$ cat config.mk
export PLATFORM = ihp-sg13g2
export DESIGN_NAME = tcache_refill_flat
export DESIGN_NICKNAME = d
export VERILOG_FILES = /design/src/rtl/tcache_pkg.sv /design/src/rtl/tcache_refill_if.sv /design/src/rtl/tcache_refill.sv /design/src/flat_wrapper.sv
export SDC_FILE = /design/constraint.sdc
export NUM_CORES = 1
export LEC_CHECK = 0
export BUFFER_PORTS_ARGS = -buffer_cell sg13g2_buf_2
export CAP_MARGIN = 40
export CORE_ASPECT_RATIO = 1.75
export CORE_MARGIN = 20
export CORE_UTILIZATION = 43
export CTS_CLUSTER_SIZE = 5
export DETAILED_ROUTE_END_ITERATION = 7
export PLACE_DENSITY = 0.88
export SKIP_LAST_GASP = 1
export SYNTH_ARGS = -nofsm -noshare
export SYNTH_HDL_FRONTEND = slang
export SYNTH_SLANG_ARGS = --single-unit
export TNS_END_PERCENT = 1
$ cat constraint.sdc
create_clock -name core_clock_i -period 2.55 [get_ports core_clock_i]
set_input_delay 0.51 -clock core_clock_i [delete_from_list [all_inputs] [get_ports core_clock_i]]
set_output_delay 0.51 -clock core_clock_i [all_outputs]
set_load 0.02 [all_outputs]
$ cat src/rtl/tcache_pkg.sv
// Shared texture-cache definitions: TileLink constants, line geometry and
// the refill engine state encoding.
package tcache_pkg;

  localparam int unsigned ADDR_W     = 32;
  localparam int unsigned DATA_W     = 32;
  localparam int unsigned LINE_WORDS = 32;
  localparam int unsigned LINE_OFF_W = 7;
  localparam int unsigned INDEX_W    = 4;
  localparam int unsigned TAG_W      = 21;
  localparam int unsigned CNT_W      = $clog2(LINE_WORDS);
  localparam int unsigned PERF_W     = 32;

  localparam logic [2:0] TL_GET             = 3'd4;
  localparam logic [2:0] TL_ACCESS_ACK_DATA = 3'd1;
  localparam logic [3:0] LINE_SIZE_LOG2     = 4'd7;

  typedef enum logic [1:0] {
    IDLE,
    REQ,
    RESP,
    DONE
  } state_e;

endpackage

$ cat src/rtl/tcache_refill_if.sv
// TileLink-UH A/D channel bundle between the refill engine (master) and
// the memory fabric (slave).
interface tcache_refill_if;
  import tcache_pkg::*;

  logic [2:0]        tcache_a_opcode;
  logic [2:0]        tcache_a_param;
  logic [3:0]        tcache_a_size;
  logic [ADDR_W-1:0] tcache_a_address;
  logic [3:0]        tcache_a_mask;
  logic [DATA_W-1:0] tcache_a_data;
  logic              tcache_a_corrupt;
  logic              tcache_a_valid;
  logic              tcache_a_ready;

  logic [2:0]        tcache_d_opcode;
  logic [1:0]        tcache_d_param;
  logic [3:0]        tcache_d_size;
  logic              tcache_d_denied;
  logic [DATA_W-1:0] tcache_d_data;
  logic              tcache_d_corrupt;
  logic              tcache_d_valid;
  logic              tcache_d_ready;

  modport master (
    output tcache_a_opcode, tcache_a_param, tcache_a_size, tcache_a_address,
           tcache_a_mask, tcache_a_data, tcache_a_corrupt, tcache_a_valid,
    input  tcache_a_ready,
    input  tcache_d_opcode, tcache_d_param, tcache_d_size, tcache_d_denied,
           tcache_d_data, tcache_d_corrupt, tcache_d_valid,
    output tcache_d_ready
  );

  modport slave (
    input  tcache_a_opcode, tcache_a_param, tcache_a_size, tcache_a_address,
           tcache_a_mask, tcache_a_data, tcache_a_corrupt, tcache_a_valid,
    output tcache_a_ready,
    output tcache_d_opcode, tcache_d_param, tcache_d_size, tcache_d_denied,
           tcache_d_data, tcache_d_corrupt, tcache_d_valid,
    input  tcache_d_ready
  );

endinterface

$ cat src/rtl/tcache_refill.sv
// Texture cache miss-refill engine: one TileLink Get per 128-byte line, 32 word
// writes into the data RAM, then a done pulse. Optional TCACHE_REFILL_PERF_EN adds perf counters.
module tcache_refill
  import tcache_pkg::*;
(
  input  logic               core_clock_i,
  input  logic               core_reset_n_i,
  input  logic               miss_valid_i,
  output logic               miss_ready_o,
  input  logic [ADDR_W-1:0]  miss_addr_i,
  output logic               fill_we_o,
  output logic [INDEX_W-1:0] fill_set_o,
  output logic [CNT_W-1:0]   fill_word_o,
  output logic [DATA_W-1:0]  fill_data_o,
  output logic               fill_done_o,
  output logic [TAG_W-1:0]   fill_tag_o,
  output logic               fill_error_o,
  tcache_refill_if.master    tl
`ifdef TCACHE_REFILL_PERF_EN
  ,
  output logic [PERF_W-1:0]  perf_refills_o,
  output logic [PERF_W-1:0]  perf_stall_o
`endif
);

  state_e             state_q;
  logic [ADDR_W-1:0]  line_q;
  logic [INDEX_W-1:0] set_q;
  logic [TAG_W-1:0]   tag_q;
  logic [CNT_W-1:0]   cnt_q;
  logic               err_q;
  logic               miss_ready_q;
  logic               a_valid_q;
  logic               d_ready_q;
  logic               done_q;
  logic               done_err_q;

  logic a_fire_c;
  logic d_fire_c;
  logic beat_err_c;
  logic last_beat_c;
  logic unused_c;

  assign a_fire_c    = a_valid_q & tl.tcache_a_ready;
  assign d_fire_c    = d_ready_q & tl.tcache_d_valid;
  assign beat_err_c  = tl.tcache_d_denied | tl.tcache_d_corrupt |
                       (tl.tcache_d_opcode != TL_ACCESS_ACK_DATA);
  assign last_beat_c = (cnt_q == CNT_W'(LINE_WORDS - 1));
  assign unused_c    = ^{miss_addr_i[LINE_OFF_W-1:0], tl.tcache_d_param, tl.tcache_d_size};

  // Refill sequencer; handshake strobes are registered alongside the state.
  always_ff @(posedge core_clock_i or negedge core_reset_n_i) begin
    if (!core_reset_n_i) begin
      state_q      <= IDLE;
      line_q       <= '0;
      set_q        <= '0;
      tag_q        <= '0;
      cnt_q        <= '0;
      err_q        <= 1'b0;
      miss_ready_q <= 1'b1;
      a_valid_q    <= 1'b0;
      d_ready_q    <= 1'b0;
      done_q       <= 1'b0;
      done_err_q   <= 1'b0;
    end else begin
      done_q     <= 1'b0;
      done_err_q <= 1'b0;
      case (state_q)
        IDLE: begin
          if (miss_valid_i) begin
            line_q       <= {miss_addr_i[ADDR_W-1:LINE_OFF_W], {LINE_OFF_W{1'b0}}};
            set_q        <= miss_addr_i[LINE_OFF_W +: INDEX_W];
            tag_q        <= miss_addr_i[LINE_OFF_W+INDEX_W +: TAG_W];
            cnt_q        <= '0;
            err_q        <= 1'b0;
            miss_ready_q <= 1'b0;
            a_valid_q    <= 1'b1;
            state_q      <= REQ;
          end
        end
        REQ: begin
          if (a_fire_c) begin
            a_valid_q <= 1'b0;
            d_ready_q <= 1'b1;
            state_q   <= RESP;
          end
        end
        RESP: begin
          if (d_fire_c) begin
            cnt_q <= cnt_q + CNT_W'(1);
            err_q <= err_q | beat_err_c;
            if (last_beat_c) begin
              d_ready_q  <= 1'b0;
              done_q     <= 1'b1;
              done_err_q <= err_q | beat_err_c;
              state_q    <= DONE;
            end
          end
        end
        DONE: begin
          miss_ready_q <= 1'b1;
          state_q      <= IDLE;
        end
        default: begin
          state_q <= IDLE;
        end
      endcase
    end
  end

  assign miss_ready_o = miss_ready_q;
  assign fill_we_o    = d_fire_c;
  assign fill_set_o   = set_q;
  assign fill_word_o  = cnt_q;
  assign fill_data_o  = d_fire_c ? tl.tcache_d_data : '0;
  assign fill_done_o  = done_q;
  assign fill_tag_o   = tag_q;
  assign fill_error_o = done_err_q;

  // A channel only ever carries a full-line Get.
  assign tl.tcache_a_opcode  = TL_GET;
  assign tl.tcache_a_param   = 3'd0;
  assign tl.tcache_a_size    = LINE_SIZE_LOG2;
  assign tl.tcache_a_address = line_q;
  assign tl.tcache_a_mask    = 4'hF;
  assign tl.tcache_a_data    = '0;
  assign tl.tcache_a_corrupt = 1'b0;
  assign tl.tcache_a_valid   = a_valid_q;
  assign tl.tcache_d_ready   = d_ready_q;

`ifdef TCACHE_REFILL_PERF_EN
  logic [PERF_W-1:0] refills_q;
  logic [PERF_W-1:0] stall_q;
  logic              stall_c;

  assign stall_c = ((state_q == REQ)  & ~tl.tcache_a_ready) |
                   ((state_q == RESP) & ~tl.tcache_d_valid);

  // Saturating refill and fabric-stall counters.
  always_ff @(posedge core_clock_i or negedge core_reset_n_i) begin
    if (!core_reset_n_i) begin
      refills_q <= '0;
      stall_q   <= '0;
    end else begin
      if (done_q && (refills_q != '1)) begin
        refills_q <= refills_q + PERF_W'(1);
      end
      if (stall_c && (stall_q != '1)) begin
        stall_q <= stall_q + PERF_W'(1);
      end
    end
  end

  assign perf_refills_o = refills_q;
  assign perf_stall_o   = stall_q;
`endif

endmodule
$ cat src/flat_wrapper.sv
// flat-port wrapper written by rule: the top's interface ports become plain ports
module tcache_refill_flat import tcache_pkg::*;
  (core_clock_i, core_reset_n_i, miss_valid_i, miss_ready_o, miss_addr_i, fill_we_o, fill_set_o, fill_word_o, fill_data_o, fill_done_o, fill_tag_o, fill_error_o, tl_tcache_a_opcode, tl_tcache_a_param, tl_tcache_a_size, tl_tcache_a_address, tl_tcache_a_mask, tl_tcache_a_data, tl_tcache_a_corrupt, tl_tcache_a_valid, tl_tcache_a_ready, tl_tcache_d_opcode, tl_tcache_d_param, tl_tcache_d_size, tl_tcache_d_denied, tl_tcache_d_data, tl_tcache_d_corrupt, tl_tcache_d_valid, tl_tcache_d_ready);
  tcache_refill_if tl_i ();
  input  logic core_clock_i;
  input  logic core_reset_n_i;
  input  logic miss_valid_i;
  output logic miss_ready_o;
  input  logic [ADDR_W-1:0] miss_addr_i;
  output logic fill_we_o;
  output logic [INDEX_W-1:0] fill_set_o;
  output logic [CNT_W-1:0] fill_word_o;
  output logic [DATA_W-1:0] fill_data_o;
  output logic fill_done_o;
  output logic [TAG_W-1:0] fill_tag_o;
  output logic fill_error_o;
  output wire logic [$bits(tl_i.tcache_a_opcode)-1:0] tl_tcache_a_opcode;
  output wire logic [$bits(tl_i.tcache_a_param)-1:0] tl_tcache_a_param;
  output wire logic [$bits(tl_i.tcache_a_size)-1:0] tl_tcache_a_size;
  output wire logic [$bits(tl_i.tcache_a_address)-1:0] tl_tcache_a_address;
  output wire logic [$bits(tl_i.tcache_a_mask)-1:0] tl_tcache_a_mask;
  output wire logic [$bits(tl_i.tcache_a_data)-1:0] tl_tcache_a_data;
  output wire logic [$bits(tl_i.tcache_a_corrupt)-1:0] tl_tcache_a_corrupt;
  output wire logic [$bits(tl_i.tcache_a_valid)-1:0] tl_tcache_a_valid;
  input wire logic [$bits(tl_i.tcache_a_ready)-1:0] tl_tcache_a_ready;
  input wire logic [$bits(tl_i.tcache_d_opcode)-1:0] tl_tcache_d_opcode;
  input wire logic [$bits(tl_i.tcache_d_param)-1:0] tl_tcache_d_param;
  input wire logic [$bits(tl_i.tcache_d_size)-1:0] tl_tcache_d_size;
  input wire logic [$bits(tl_i.tcache_d_denied)-1:0] tl_tcache_d_denied;
  input wire logic [$bits(tl_i.tcache_d_data)-1:0] tl_tcache_d_data;
  input wire logic [$bits(tl_i.tcache_d_corrupt)-1:0] tl_tcache_d_corrupt;
  input wire logic [$bits(tl_i.tcache_d_valid)-1:0] tl_tcache_d_valid;
  output wire logic [$bits(tl_i.tcache_d_ready)-1:0] tl_tcache_d_ready;
  assign tl_tcache_a_opcode = tl_i.tcache_a_opcode;
  assign tl_tcache_a_param = tl_i.tcache_a_param;
  assign tl_tcache_a_size = tl_i.tcache_a_size;
  assign tl_tcache_a_address = tl_i.tcache_a_address;
  assign tl_tcache_a_mask = tl_i.tcache_a_mask;
  assign tl_tcache_a_data = tl_i.tcache_a_data;
  assign tl_tcache_a_corrupt = tl_i.tcache_a_corrupt;
  assign tl_tcache_a_valid = tl_i.tcache_a_valid;
  assign tl_i.tcache_a_ready = tl_tcache_a_ready;
  assign tl_i.tcache_d_opcode = tl_tcache_d_opcode;
  assign tl_i.tcache_d_param = tl_tcache_d_param;
  assign tl_i.tcache_d_size = tl_tcache_d_size;
  assign tl_i.tcache_d_denied = tl_tcache_d_denied;
  assign tl_i.tcache_d_data = tl_tcache_d_data;
  assign tl_i.tcache_d_corrupt = tl_tcache_d_corrupt;
  assign tl_i.tcache_d_valid = tl_tcache_d_valid;
  assign tl_tcache_d_ready = tl_i.tcache_d_ready;
  tcache_refill u_core (.core_clock_i(core_clock_i), .core_reset_n_i(core_reset_n_i), .miss_valid_i(miss_valid_i), .miss_ready_o(miss_ready_o), .miss_addr_i(miss_addr_i), .fill_we_o(fill_we_o), .fill_set_o(fill_set_o), .fill_word_o(fill_word_o), .fill_data_o(fill_data_o), .fill_done_o(fill_done_o), .fill_tag_o(fill_tag_o), .fill_error_o(fill_error_o), .tl(tl_i));
endmodule
After elaboration in Yosys (flattened, before gate mapping):

Index checks and enable logic that the tools add are counted.

* $lt $le $gt $ge: 0
* add/sub/neg operators: 1
* divide/modulo/power cells: 0
* mux-type cells: 26
* bitwise gates (word level): 5
* eq/ne operators: 9
* reductions and logical operators: 11
* multiply operators: 0
* shifts and indexed selects: 0

Operator list (number)
* $mux 32: 1
* $mux 1: 13
* $mux 5: 2
* $pmux 5 s2: 1
* $mux 2: 4
* $pmux 1 s2: 4
* $pmux 2 s4: 1
* $reduce_and 4->1: 2
* $reduce_bool 2->1: 4
* $ne 2x1->1 const B: 3
* $reduce_and 3->1: 2
* $add 5x1->5 const B: 1
* $eq 5x5->1 const B: 1
* $eq 2x2->1 const B: 2
* $reduce_and 2->1: 2
* $ne 3x1->1 const B: 1
* $or 1x1->1: 3
* $and 1x1->1: 2
* $eq 2x1->1 const B: 1
* $logic_not 2->1: 1
* $ne 2x2->1 const B: 1

* input bits: 80
* bits in latches: 0
* memories: 0
* RAM bits: 0
* output and inout bits: 147
* bits in read-only memories: 0
* logic and storage cells: 63
* register bits: 63

Depth between registers and ports, before layout:

Gate-level depths: netlist of run 1.

* depth after elaboration: 6
* depth in mapped cells: 5
* mapped depth without buffers: 4

Worst setup path after synthesis of run 1:

Ideal clock, no wire load.

* path kind: input-to-output
* start: input port tl_tcache_d_valid
* end: output port fill_data_o[0]
* arrival time: 1.020 ns
* required time: 2.040 ns
* path buffers: 1
* setup slack: 1.020 ns
* cell stages on the path: 4
* cell sequence: nand2_2 inv_2 buf_1 and2_1

* cells in the longest elaborated chain, start to end: 2

Ends and longest elaborated chain
* from (decl): line flat_wrapper.sv:32 `input wire logic [$bits(tl_i.tcache_d_valid)-1:0] tl_tcache_d_valid;`
* $and 1x1->1: line tcache_refill.sv:45 `assign d_fire_c = d_ready_q & tl.tcache_d_valid;`
* net fill_we_o: line flat_wrapper.sv:10 `output logic fill_we_o;`
* $mux 32: line tcache_refill.sv:115 `assign fill_data_o = d_fire_c ? tl.tcache_d_data : '0;`
* to (decl): line flat_wrapper.sv:13 `output logic [DATA_W-1:0] fill_data_o;`

The timed path passes the listed nets, and every way through them passes these cells.

Worst setup path in the final report of run 1:

* start: input port tl_tcache_d_valid
* end: output port fill_data_o[27]

* cells in the longest elaborated chain, start to end: 2

Ends and longest elaborated chain (line)
* $and 1x1->1: tcache_refill.sv:45
* $mux 32: tcache_refill.sv:115

No other way between the ends.

==> results of run 1 <==
metrics by stage:
stage	cell area, um2	util (%)	hold slack [ns]	worst slack (ns)
after floorplan	4290	-	0.277	1.02
after global placement	5130	59.3	0.287	0.736
after detailed placement	5130	59.3	0.299	0.720
after CTS	5270	60.9	0.310	0.716
after global routing	5270	60.9	0.342	0.612
final	5270	60.9	0.302	0.720
flip-flops by register name, summed over array words and instances (netlist names):
register	cells
u_core.fill_tag_o	20
u_core.fill_word_o	5
u_core.fill_set_o	3
u_core.state_q	2
u_core.tl.tcache_a_address	2
u_core.err_q	1
u_core.fill_done_o	1
u_core.fill_error_o	1
u_core.miss_ready_o	1
u_core.tl.tcache_a_valid	1
u_core.tl.tcache_d_ready	1
worst max-delay path, delay by kind of cell:
family	cells	cell delay, ns
buffers and inverters	6	0.62
AND/OR/NAND/NOR	2	0.20
layout by cell type (no fill, tap or decap), types with 5 or more instances in the layout:
cell type,netlist,final
and2_1,35,35
buf_4,0,9
a21oi_1,5,5
buf_1,82,17
tiehi,1,8
mux2_1,30,30
dfrbpq_1,38,38
tielo,1,46
inv_1,9,11
buf_2,2,159
nand3_1,5,5
o21ai_1,9,9
worst paths after layout:
check                               startpoint               endpoint  slack, ns  cells past startpoint
min in group asynchronous       core_reset_n_i     u_core.fill_done_o       0.52                      1
setup / recovery             tl_tcache_d_valid        fill_data_o[27]       0.72                      8
hold reg to reg            u_core.miss_ready_o    u_core.miss_ready_o       0.30                      2
setup reg to reg             u_core.state_q[1]   u_core.fill_tag_o[7]       1.33                      4
hold / removal             u_core.miss_ready_o    u_core.miss_ready_o       0.30                      2
max in group asynchronous       core_reset_n_i  u_core.fill_tag_o[17]       1.50                      3
layout make-up:
cell class | count | share of cell area (%)
Clock buffer | 9 | 2.48
Clock inverter | 2 | 0.207
Inverter | 10 | 1.07
Multi-Input combinational cell | 105 | 23.8
Sequential cell | 38 | 35.3
Tie cell | 54 | 7.44
Timing Repair Buffer | 176 | 29.7
power by group through the flow:
stage / Sequential (mW) / Combinational, mW / Clock (mW)
after detailed placement: 0.797 / 0.0744 / 0
after global placement: 0.797 / 0.0727 / 0
after global routing: 0.787 / 0.0866 / 0.294
after CTS: 0.788 / 0.0746 / 0.270
after floorplan: 0.798 / 0.0485 / 0
final: 0.788 / 0.0799 / 0.259
cells by family after synthesis:
group                  synth area share [%]
buffers and inverters                  20.0
other                                 0.371
flip-flops                             47.6
AO/OA/AOI/OAI                          3.25
AND/OR/NAND/NOR                        14.8
multiplexers                           13.9
layer usage:
layer   up-vias  track usage [%]
Metal5        -                0
Metal4        0            0.101
Metal3       46             12.9
Metal2      813             21.7
Metal1      985                -
==> run summary, run 1 <==
Highest Signal Layer: Metal4
min Tclk post-route: 1.83 ns
Rows: 32
Synth cell types: 27
prevailing post-synth register cell: dfrbpq_1
DR WL Metal3: 5.03 mm
Starting Density: 45.2%
Max Fclk: 0.546 GHz
sw frac: 16.0%
VDD IR max: 0.00129 V
TritonCTS Buffers: 9
WL per Instance: 28.9 um
drt first-iter violations: 107
Routability Congestion: 0.650
Final Power: 1.13 mW
largest cells by area after synthesis: dfrbpq_1 48%, buf_1 15%, mux2_1 14%, and2_1 8.1%, buf_16 2.3%
critical path arrival: 1.32 ns
# setup viols final: 0
post-synth top area cell: dfrbpq_1
sequential power share: 69.9%
CTS Buffer Depth: 2
Most common cell on crit path: buf_1
Psw: 0.180 mW
first-pass GRT wire length: 16.1 mm
overall die height: 166 um
internal power: 0.947 mW
TritonRoute pass-1 iters: 4
area of the multi-input gates: 1250 um2
most instantiated library cell after synthesis: buf_1
pin slew with the least headroom to its limit: 0.232 ns
Clock Sinks: 38
H-tree depth: 3
synthesized instance count: 242
Final HPWL DP: 10.0 mm
top cells by count, synth: 82 x buf_1, 38 x dfrbpq_1, 35 x and2_1, 30 x mux2_1
vias in the first global route: 1978
Clock Power Share: 23.0%
crit path max fanout: 6
crit-path cells: buf_2 -> nand2_2 -> inv_2 -> buf_1 -> buf_1 -> buf_1 -> and2_1 -> buf_2
die area: 18600 um2
Pleak: 251 nW
max-fanout violation count: 0
register area: 1860 um2
Post-CTS Resized: 0
Reg clk slew, reported paths: 0.04 ns
Filler cells: 433
GRT Util Overall: 8.43%
CTS tree: done
Worst setup EP type: output pin
vias per cell: 4.68
tap cells: 0
mean post-synth cell area: 16.2 um2
Post-Syn Area: 3910 um2
Fin. Hold Viols: 0
Crit Path Class: in -> out
CP required: 2.04 ns
Fin Setup TNS: 0 ns
Routed WL: 11.4 mm
Worst setup SP type: primary input
input/output buffers: 159
antenna violations before repair: 0
# DRC: 0
antenna viol nets, final: 0
clk root buf: buf_4
largest net degree at the start of global routing: 9
Nets: 474
period utilization: 71.8%
Max stage delay on crit path: 0.13 ns
Slew headroom: 90.7%
final count of pins violating max slew: 0
PwrDens: 214 nW/um2
post-CTS setup buffers: 0
Metal4 routed wirelength: 304 um
Core ar.: 8650 um2
Area Overhead vs Synth: 34.7%
number of max-cap violations: 0
gr ovfl total: 0
Ports: 227
Final Instance Count excl. Fillers: 394
hold buffers post-CTS: 0
Hold Path Class: reg -> reg
clock latency on the worst-skew pair: 0.22 ns
vias: 1844
share of layout cells above drive strength 1: 43.4%
Die Wd: 112 um
RSZ-0062 raised after global routing: false
sequential share of the synthesized area: 47.6%
Metal2 WL: 6.05 mm
combinational fraction of design power: 7.1%
Layout Skew: 0.00407 ns
outcome: finished, final reports clean
slowest CP cell: buf_1
YS warnings: 1
Placed Cells: 383
#FFs+latches synth: 38
ant diodes: 0
share of the synthesized area in the top cell type: 47.6%
Power figures use the tool's default switching activity.
==> run 2: changes to the inputs <==
ABC_AREA = 1   (was unset)
CORE_UTILIZATION = 39   (was 43)
PLACE_DENSITY = 0.81   (was 0.88)
clock period = 1.9 ns   (was 2.55 ns; I/O delays follow)
==> run 2 against run 1 <==
Design area is 1.2% lower. Sequential share of layout area is 0.42 points higher. Sequential cell count stayed put. Largest cell class unchanged. Routed wire length is 4.5% lower. Synthesized cell count is 1.7% higher. Cell count is 0.76% higher.
==> run summary, run 2 <==
final worst slack: 0.508 ns
Worst setup SP type: flip-flop
Final HPWL DP: 9.67 mm
critical path arrival: 1.01 ns
largest cells by area after synthesis: dfrbpq_1 49%, buf_1 16%, mux2_1 12%, nor2b_1 8.6%, nand2_1 2.7%
Die Wd: 114 um
input/output buffers: 159
vias in the first global route: 1900
share of the synthesized area in the top cell type: 49.2%
final count of pins violating max slew: 0
sequential share of the synthesized area: 49.2%
top cells by count, synth: 82 x buf_1, 38 x dfrbpq_1, 36 x nor2b_1, 25 x mux2_1, 14 x nand2_1
Filler cells: 481
antenna violations before repair: 0
placed instance area: 5070 um2
Final Cell Area: 5210 um2
Layout Skew: 0.00435 ns
pin slew with the least headroom to its limit: 0.233 ns
drt first-iter violations: 56
die area: 19500 um2
Fin. Hold Viols: 0
Routability Congestion: 0.656
Synth cell types: 22
Slew headroom: 90.7%
commonest non-fill, non-tap cells in the layout: 159 x buf_2, 46 x tielo, 38 x dfrbpq_1
Clock Sinks: 38
Max Fclk: 0.719 GHz
Reg clk slew, reported paths: 0.04 ns
Nets: 477
post-synth top area cell: dfrbpq_1
gr ovfl total: 0
Worst setup EP type: output pin
TritonRoute pass-1 iters: 4
tap cells: 0
Ports: 227
WL per Instance: 27.4 um
Rows: 33
VDD IR max: 0.00642 V
vias per cell: 4.35
overall die height: 170 um
YS warnings: 1
number of max-cap violations: 0
# DRC: 0
Pleak: 290 nW
# setup viols final: 0
Starting Density: 41.0%
CTS Buffer Depth: 2
mean post-synth cell area: 15.4 um2
antenna viol nets, final: 0
min Tclk post-route: 1.39 ns
CP required: 1.52 ns
CTS tree: done
most instantiated library cell after synthesis: buf_1
area of the multi-input gates: 1180 um2
outcome: finished, final reports clean
GRT Util Overall: 7.56%
share of layout cells above drive strength 1: 45.1%
Hold Path Class: reg -> reg
PwrDens: 684 nW/um2
Fin Setup TNS: 0 ns
period utilization: 73.2%
Post-Syn Area: 3780 um2
vias: 1728
RSZ-0062 raised after global routing: false
clk root buf: buf_4
hold buffers post-CTS: 0
Routed WL: 10.9 mm
H-tree depth: 3
DP Worst Slack: 0.527 ns
max FFs per register: 20
TritonCTS Buffers: 9
Area Overhead vs Synth: 37.6%
prevailing post-synth register cell: dfrbpq_1
post-CTS setup buffers: 0
Post-CTS Resized: 0
max-fanout violation count: 0
ant diodes: 0
clock latency on the worst-skew pair: 0.22 ns
register area: 1860 um2
synthesized instance count: 246
Crit Path Class: reg -> out
crit path max fanout: 7
first-pass GRT wire length: 15.1 mm
#FFs+latches synth: 38
Core ar.: 9220 um2
largest net degree at the start of global routing: 9
most common cell after layout, fill and taps aside: buf_2
-- run 2: changes by cell type in the layout (fill, tap and decap cells not counted), moves of 3 or more --
cell,delta
nand3_1,-3
buf_1,-3
nor2b_1,+35
nor2_2,+5
nand2_1,+13
and2_1,-34
mux2_1,-5
o21ai_1,-6
nor2_1,+5
inv_1,+4
-- run 2: final timing paths --
kind | startpoint | to | slack [ns] | cells after the start
setup / recovery | u_core.tl.tcache_d_ready | fill_data_o[26] | 0.51 | 5
max in group asynchronous | core_reset_n_i | u_core.fill_error_o | 1.21 | 2
min in group asynchronous | core_reset_n_i | u_core.fill_tag_o[11] | 0.40 | 1
hold reg to reg | u_core.miss_ready_o | u_core.miss_ready_o | 0.30 | 2
setup reg to reg | u_core.state_q[1] | u_core.fill_tag_o[1] | 0.75 | 5
hold / removal | u_core.miss_ready_o | u_core.miss_ready_o | 0.30 | 2
-- run 2: cell families after synthesis --
logic type / synth area share (%)
simple gates: 17.3
other cells: 0.384
compound gates: 2.01
buf+inv: 19.1
flops: 49.2
mux: 12.0
-- run 2: per-layer routing --
layer	vias up	global-route usage, %	wire [um]	share of wire [%]
Metal1	975	-	-	-
Metal2	751	17.6	5430	50
Metal3	2	13.0	5430	50
Metal4	0	0	6	0.055
Metal5	-	0	0	0
-- run 2: critical path, cell delays in order (launching register included) --
cell	delay, ns
dfrbpq_1	0.22
nand2_2	0.12
buf_1	0.12
buf_1	0.13
nor2b_1	0.09
buf_2	0.12
-- run 2: power breakdown --
group          internal (mW)  switching [mW]
clock network          0.177           0.173
logic                  0.645           0.865
registers               1.55           0.153
total                   2.37            1.19
-- run 2: cell type report --
cell class	instances	share of cell area (%)
clock inverters	2	0.209
flip-flops and latches	38	35.7
repair buffers	173	29.7
tie cells	54	7.53
clock buffers	9	2.51
inverters	15	1.64
multi-input cells	106	22.7
-- run 2: per-stage QoR --
step	hold slack (ns)	total power [mW]	utilization (%)	instances
6_report	0.303	3.56	56.5	397
5_1_grt	0.319	3.75	56.5	397
4_1_cts	0.306	3.60	56.5	397
3_5_place_dp	0.292	3.24	54.9	386
3_3_place_gp	0.292	3.21	54.9	386
2_1_floorplan	0.277	2.68	-	298
==> run 3: changes to the inputs <==
CORE_UTILIZATION = 35   (was 39)
PLACE_DENSITY = 0.77   (was 0.81)
clock period = 1.2 ns   (was 1.9 ns; I/O delays follow)
==> run 3 against run 2 <==
Register-to-register slack lost 0.55 ns. First-iteration DRC count fell by 43%. Design area is 2.1% higher. Critical path depth down 1. Core utilization is 5.1 points lower. Via count decreased by 1.6%. Routed wire length fell by 1.1%. Worst hold slack worse by 0.095 ns. Clock skew decreased by 0.00064 ns. Critical path type unchanged. Largest cell class unchanged.
==> run summary, run 3 (synthesis results as in run 2) <==
Die Wd: 119 um
vias in the first global route: 1909
Layout Skew: 0.00371 ns
RSZ-0062 raised after global routing: true
CP required: 0.96 ns
Max Fclk: 0.891 GHz
Final HPWL DP: 9.62 mm
max-fanout violation count: 0
input/output buffers: 159
ant diodes: 0
TritonCTS Buffers: 9
antenna violations before repair: 0
DP Worst Slack: 0.185 ns
die area: 21100 um2
vias: 1700
commonest non-fill, non-tap cells in the layout: 165 x buf_2, 46 x tielo, 37 x dfrbpq_1
largest net degree at the start of global routing: 9
final count of pins violating max slew: 0
GRT Metal2 Usage: 15.9%
number of max-cap violations: 0
Area Overhead vs Synth: 40.5%
VDD IR max: 0.00663 V
Worst Hold Margin: 0.208 ns
Ports: 227
most common cell after layout, fill and taps aside: buf_2
final worst slack: 0.0773 ns
CTS Buffer Depth: 2
Final Instance Count excl. Fillers: 403
Nets: 483
GRT Util Overall: 6.95%
pin slew with the least headroom to its limit: 0.223 ns
Slew headroom: 91.1%
TritonRoute pass-1 iters: 4
Metal4 GRT Util: 0%
Metal4 routed wirelength: 39 um
clock latency on the worst-skew pair: 0.22 ns
drt first-iter violations: 32
share of layout cells above drive strength 1: 47.1%
Starting Density: 36.5%
overall die height: 178 um
Pleak: 351 nW
Filler cells: 591
Placed Cells: 391
first-pass GRT wire length: 15.0 mm
# setup viols final: 0
Worst setup EP type: output pin
critical path arrival: 0.88 ns
Core ar.: 10400 um2
min Tclk post-route: 1.12 ns
CTS tree: done
H-tree depth: 3
Fin. Hold Viols: 0
vias per cell: 4.22
# DRC: 0
outcome: finished, final reports clean
WL per Instance: 26.7 um
max FFs per register: 20
Routed WL: 10.7 mm
crit path max fanout: 8
Hold Path Class: in -> reg
period utilization: 93.6%
hold buffers post-CTS: 0
clk root buf: buf_4
Worst setup SP type: flip-flop
Clock Sinks: 38
DR WL Metal3: 5.47 mm
tap cells: 0
Reg clk slew, reported paths: 0.04 ns
Metal3 Use GR: 12.3%
gr ovfl total: 0
Crit Path Class: reg -> out
Final Power: 5.68 mW
antenna viol nets, final: 0
Rows: 35
Metal2 WL: 5.23 mm
PwrDens: 1070 nW/um2
GRT busiest layer: Metal2
Routability Congestion: 0.657
Fin Setup TNS: 0 ns
run 3: cell count changes in the layout (fill, tap and decap cells not counted), sizes merged:
cell / before / now
buf: 182 / 188
run 3: worst paths after layout:
kind | start | to | slack, ns | cells after the start
max | u_core.tl.tcache_d_ready | fill_data_o[14] | 0.08 | 4
min reg2reg | u_core.miss_ready_o | u_core.miss_ready_o | 0.30 | 2
min | miss_addr_i[13] | u_core.fill_tag_o[2] | 0.21 | 2
max in group asynchronous | core_reset_n_i | u_core.fill_tag_o[10] | 0.65 | 3
max reg2reg | u_core.tl.tcache_d_ready | u_core.fill_word_o[3] | 0.20 | 7
min in group asynchronous | core_reset_n_i | u_core.tl.tcache_a_address[31] | 0.24 | 1
run 3: what timing repair did:
action,in CTS,in global routing
resized for setup,0,11
hold endpoints to repair,0,0
setup buffers,0,1
endpoints found under the setup margin,0,26
run 3: cell type report:
type,count,area [um2],share of cell area (%)
clock inverter,2,10.9,0.205
tie,54,392,7.37
timing repair buffer,179,1650,31.0
sequential,38,1860,35.1
multi-input combinational,106,1190,22.3
inverter,15,85.3,1.60
clock buffer,9,131,2.46
run 3: metrics by stage:
stage | area [um2] | utilization (%)
4_1_cts | 5250 | 50.7
6_report | 5320 | 51.4
2_1_floorplan | 4160 | -
3_3_place_gp | 5110 | 49.4
5_1_grt | 5320 | 51.4
3_5_place_dp | 5110 | 49.4
run 3: power by group:
part           switching [mW]  total, mW  internal [mW]
registers               0.234       2.69           2.46
logic                    1.36       2.44           1.08
clock network           0.270      0.550          0.279
total                    1.86       5.68           3.82
run 3: worst max-delay path, stage by stage (launching register included):
cell and delay, ns:
dfrbpq_2 0.20, nand2_2 0.15, buf_2 0.13, nor2b_1 0.07
buf_2 0.12
run 3: layer usage:
layer | part of all wire, % | vias up
Metal5 | 0 | -
Metal2 | 49 | 709
Metal3 | 51 | 8
Metal1 | - | 983
Metal4 | 0.36 | 0
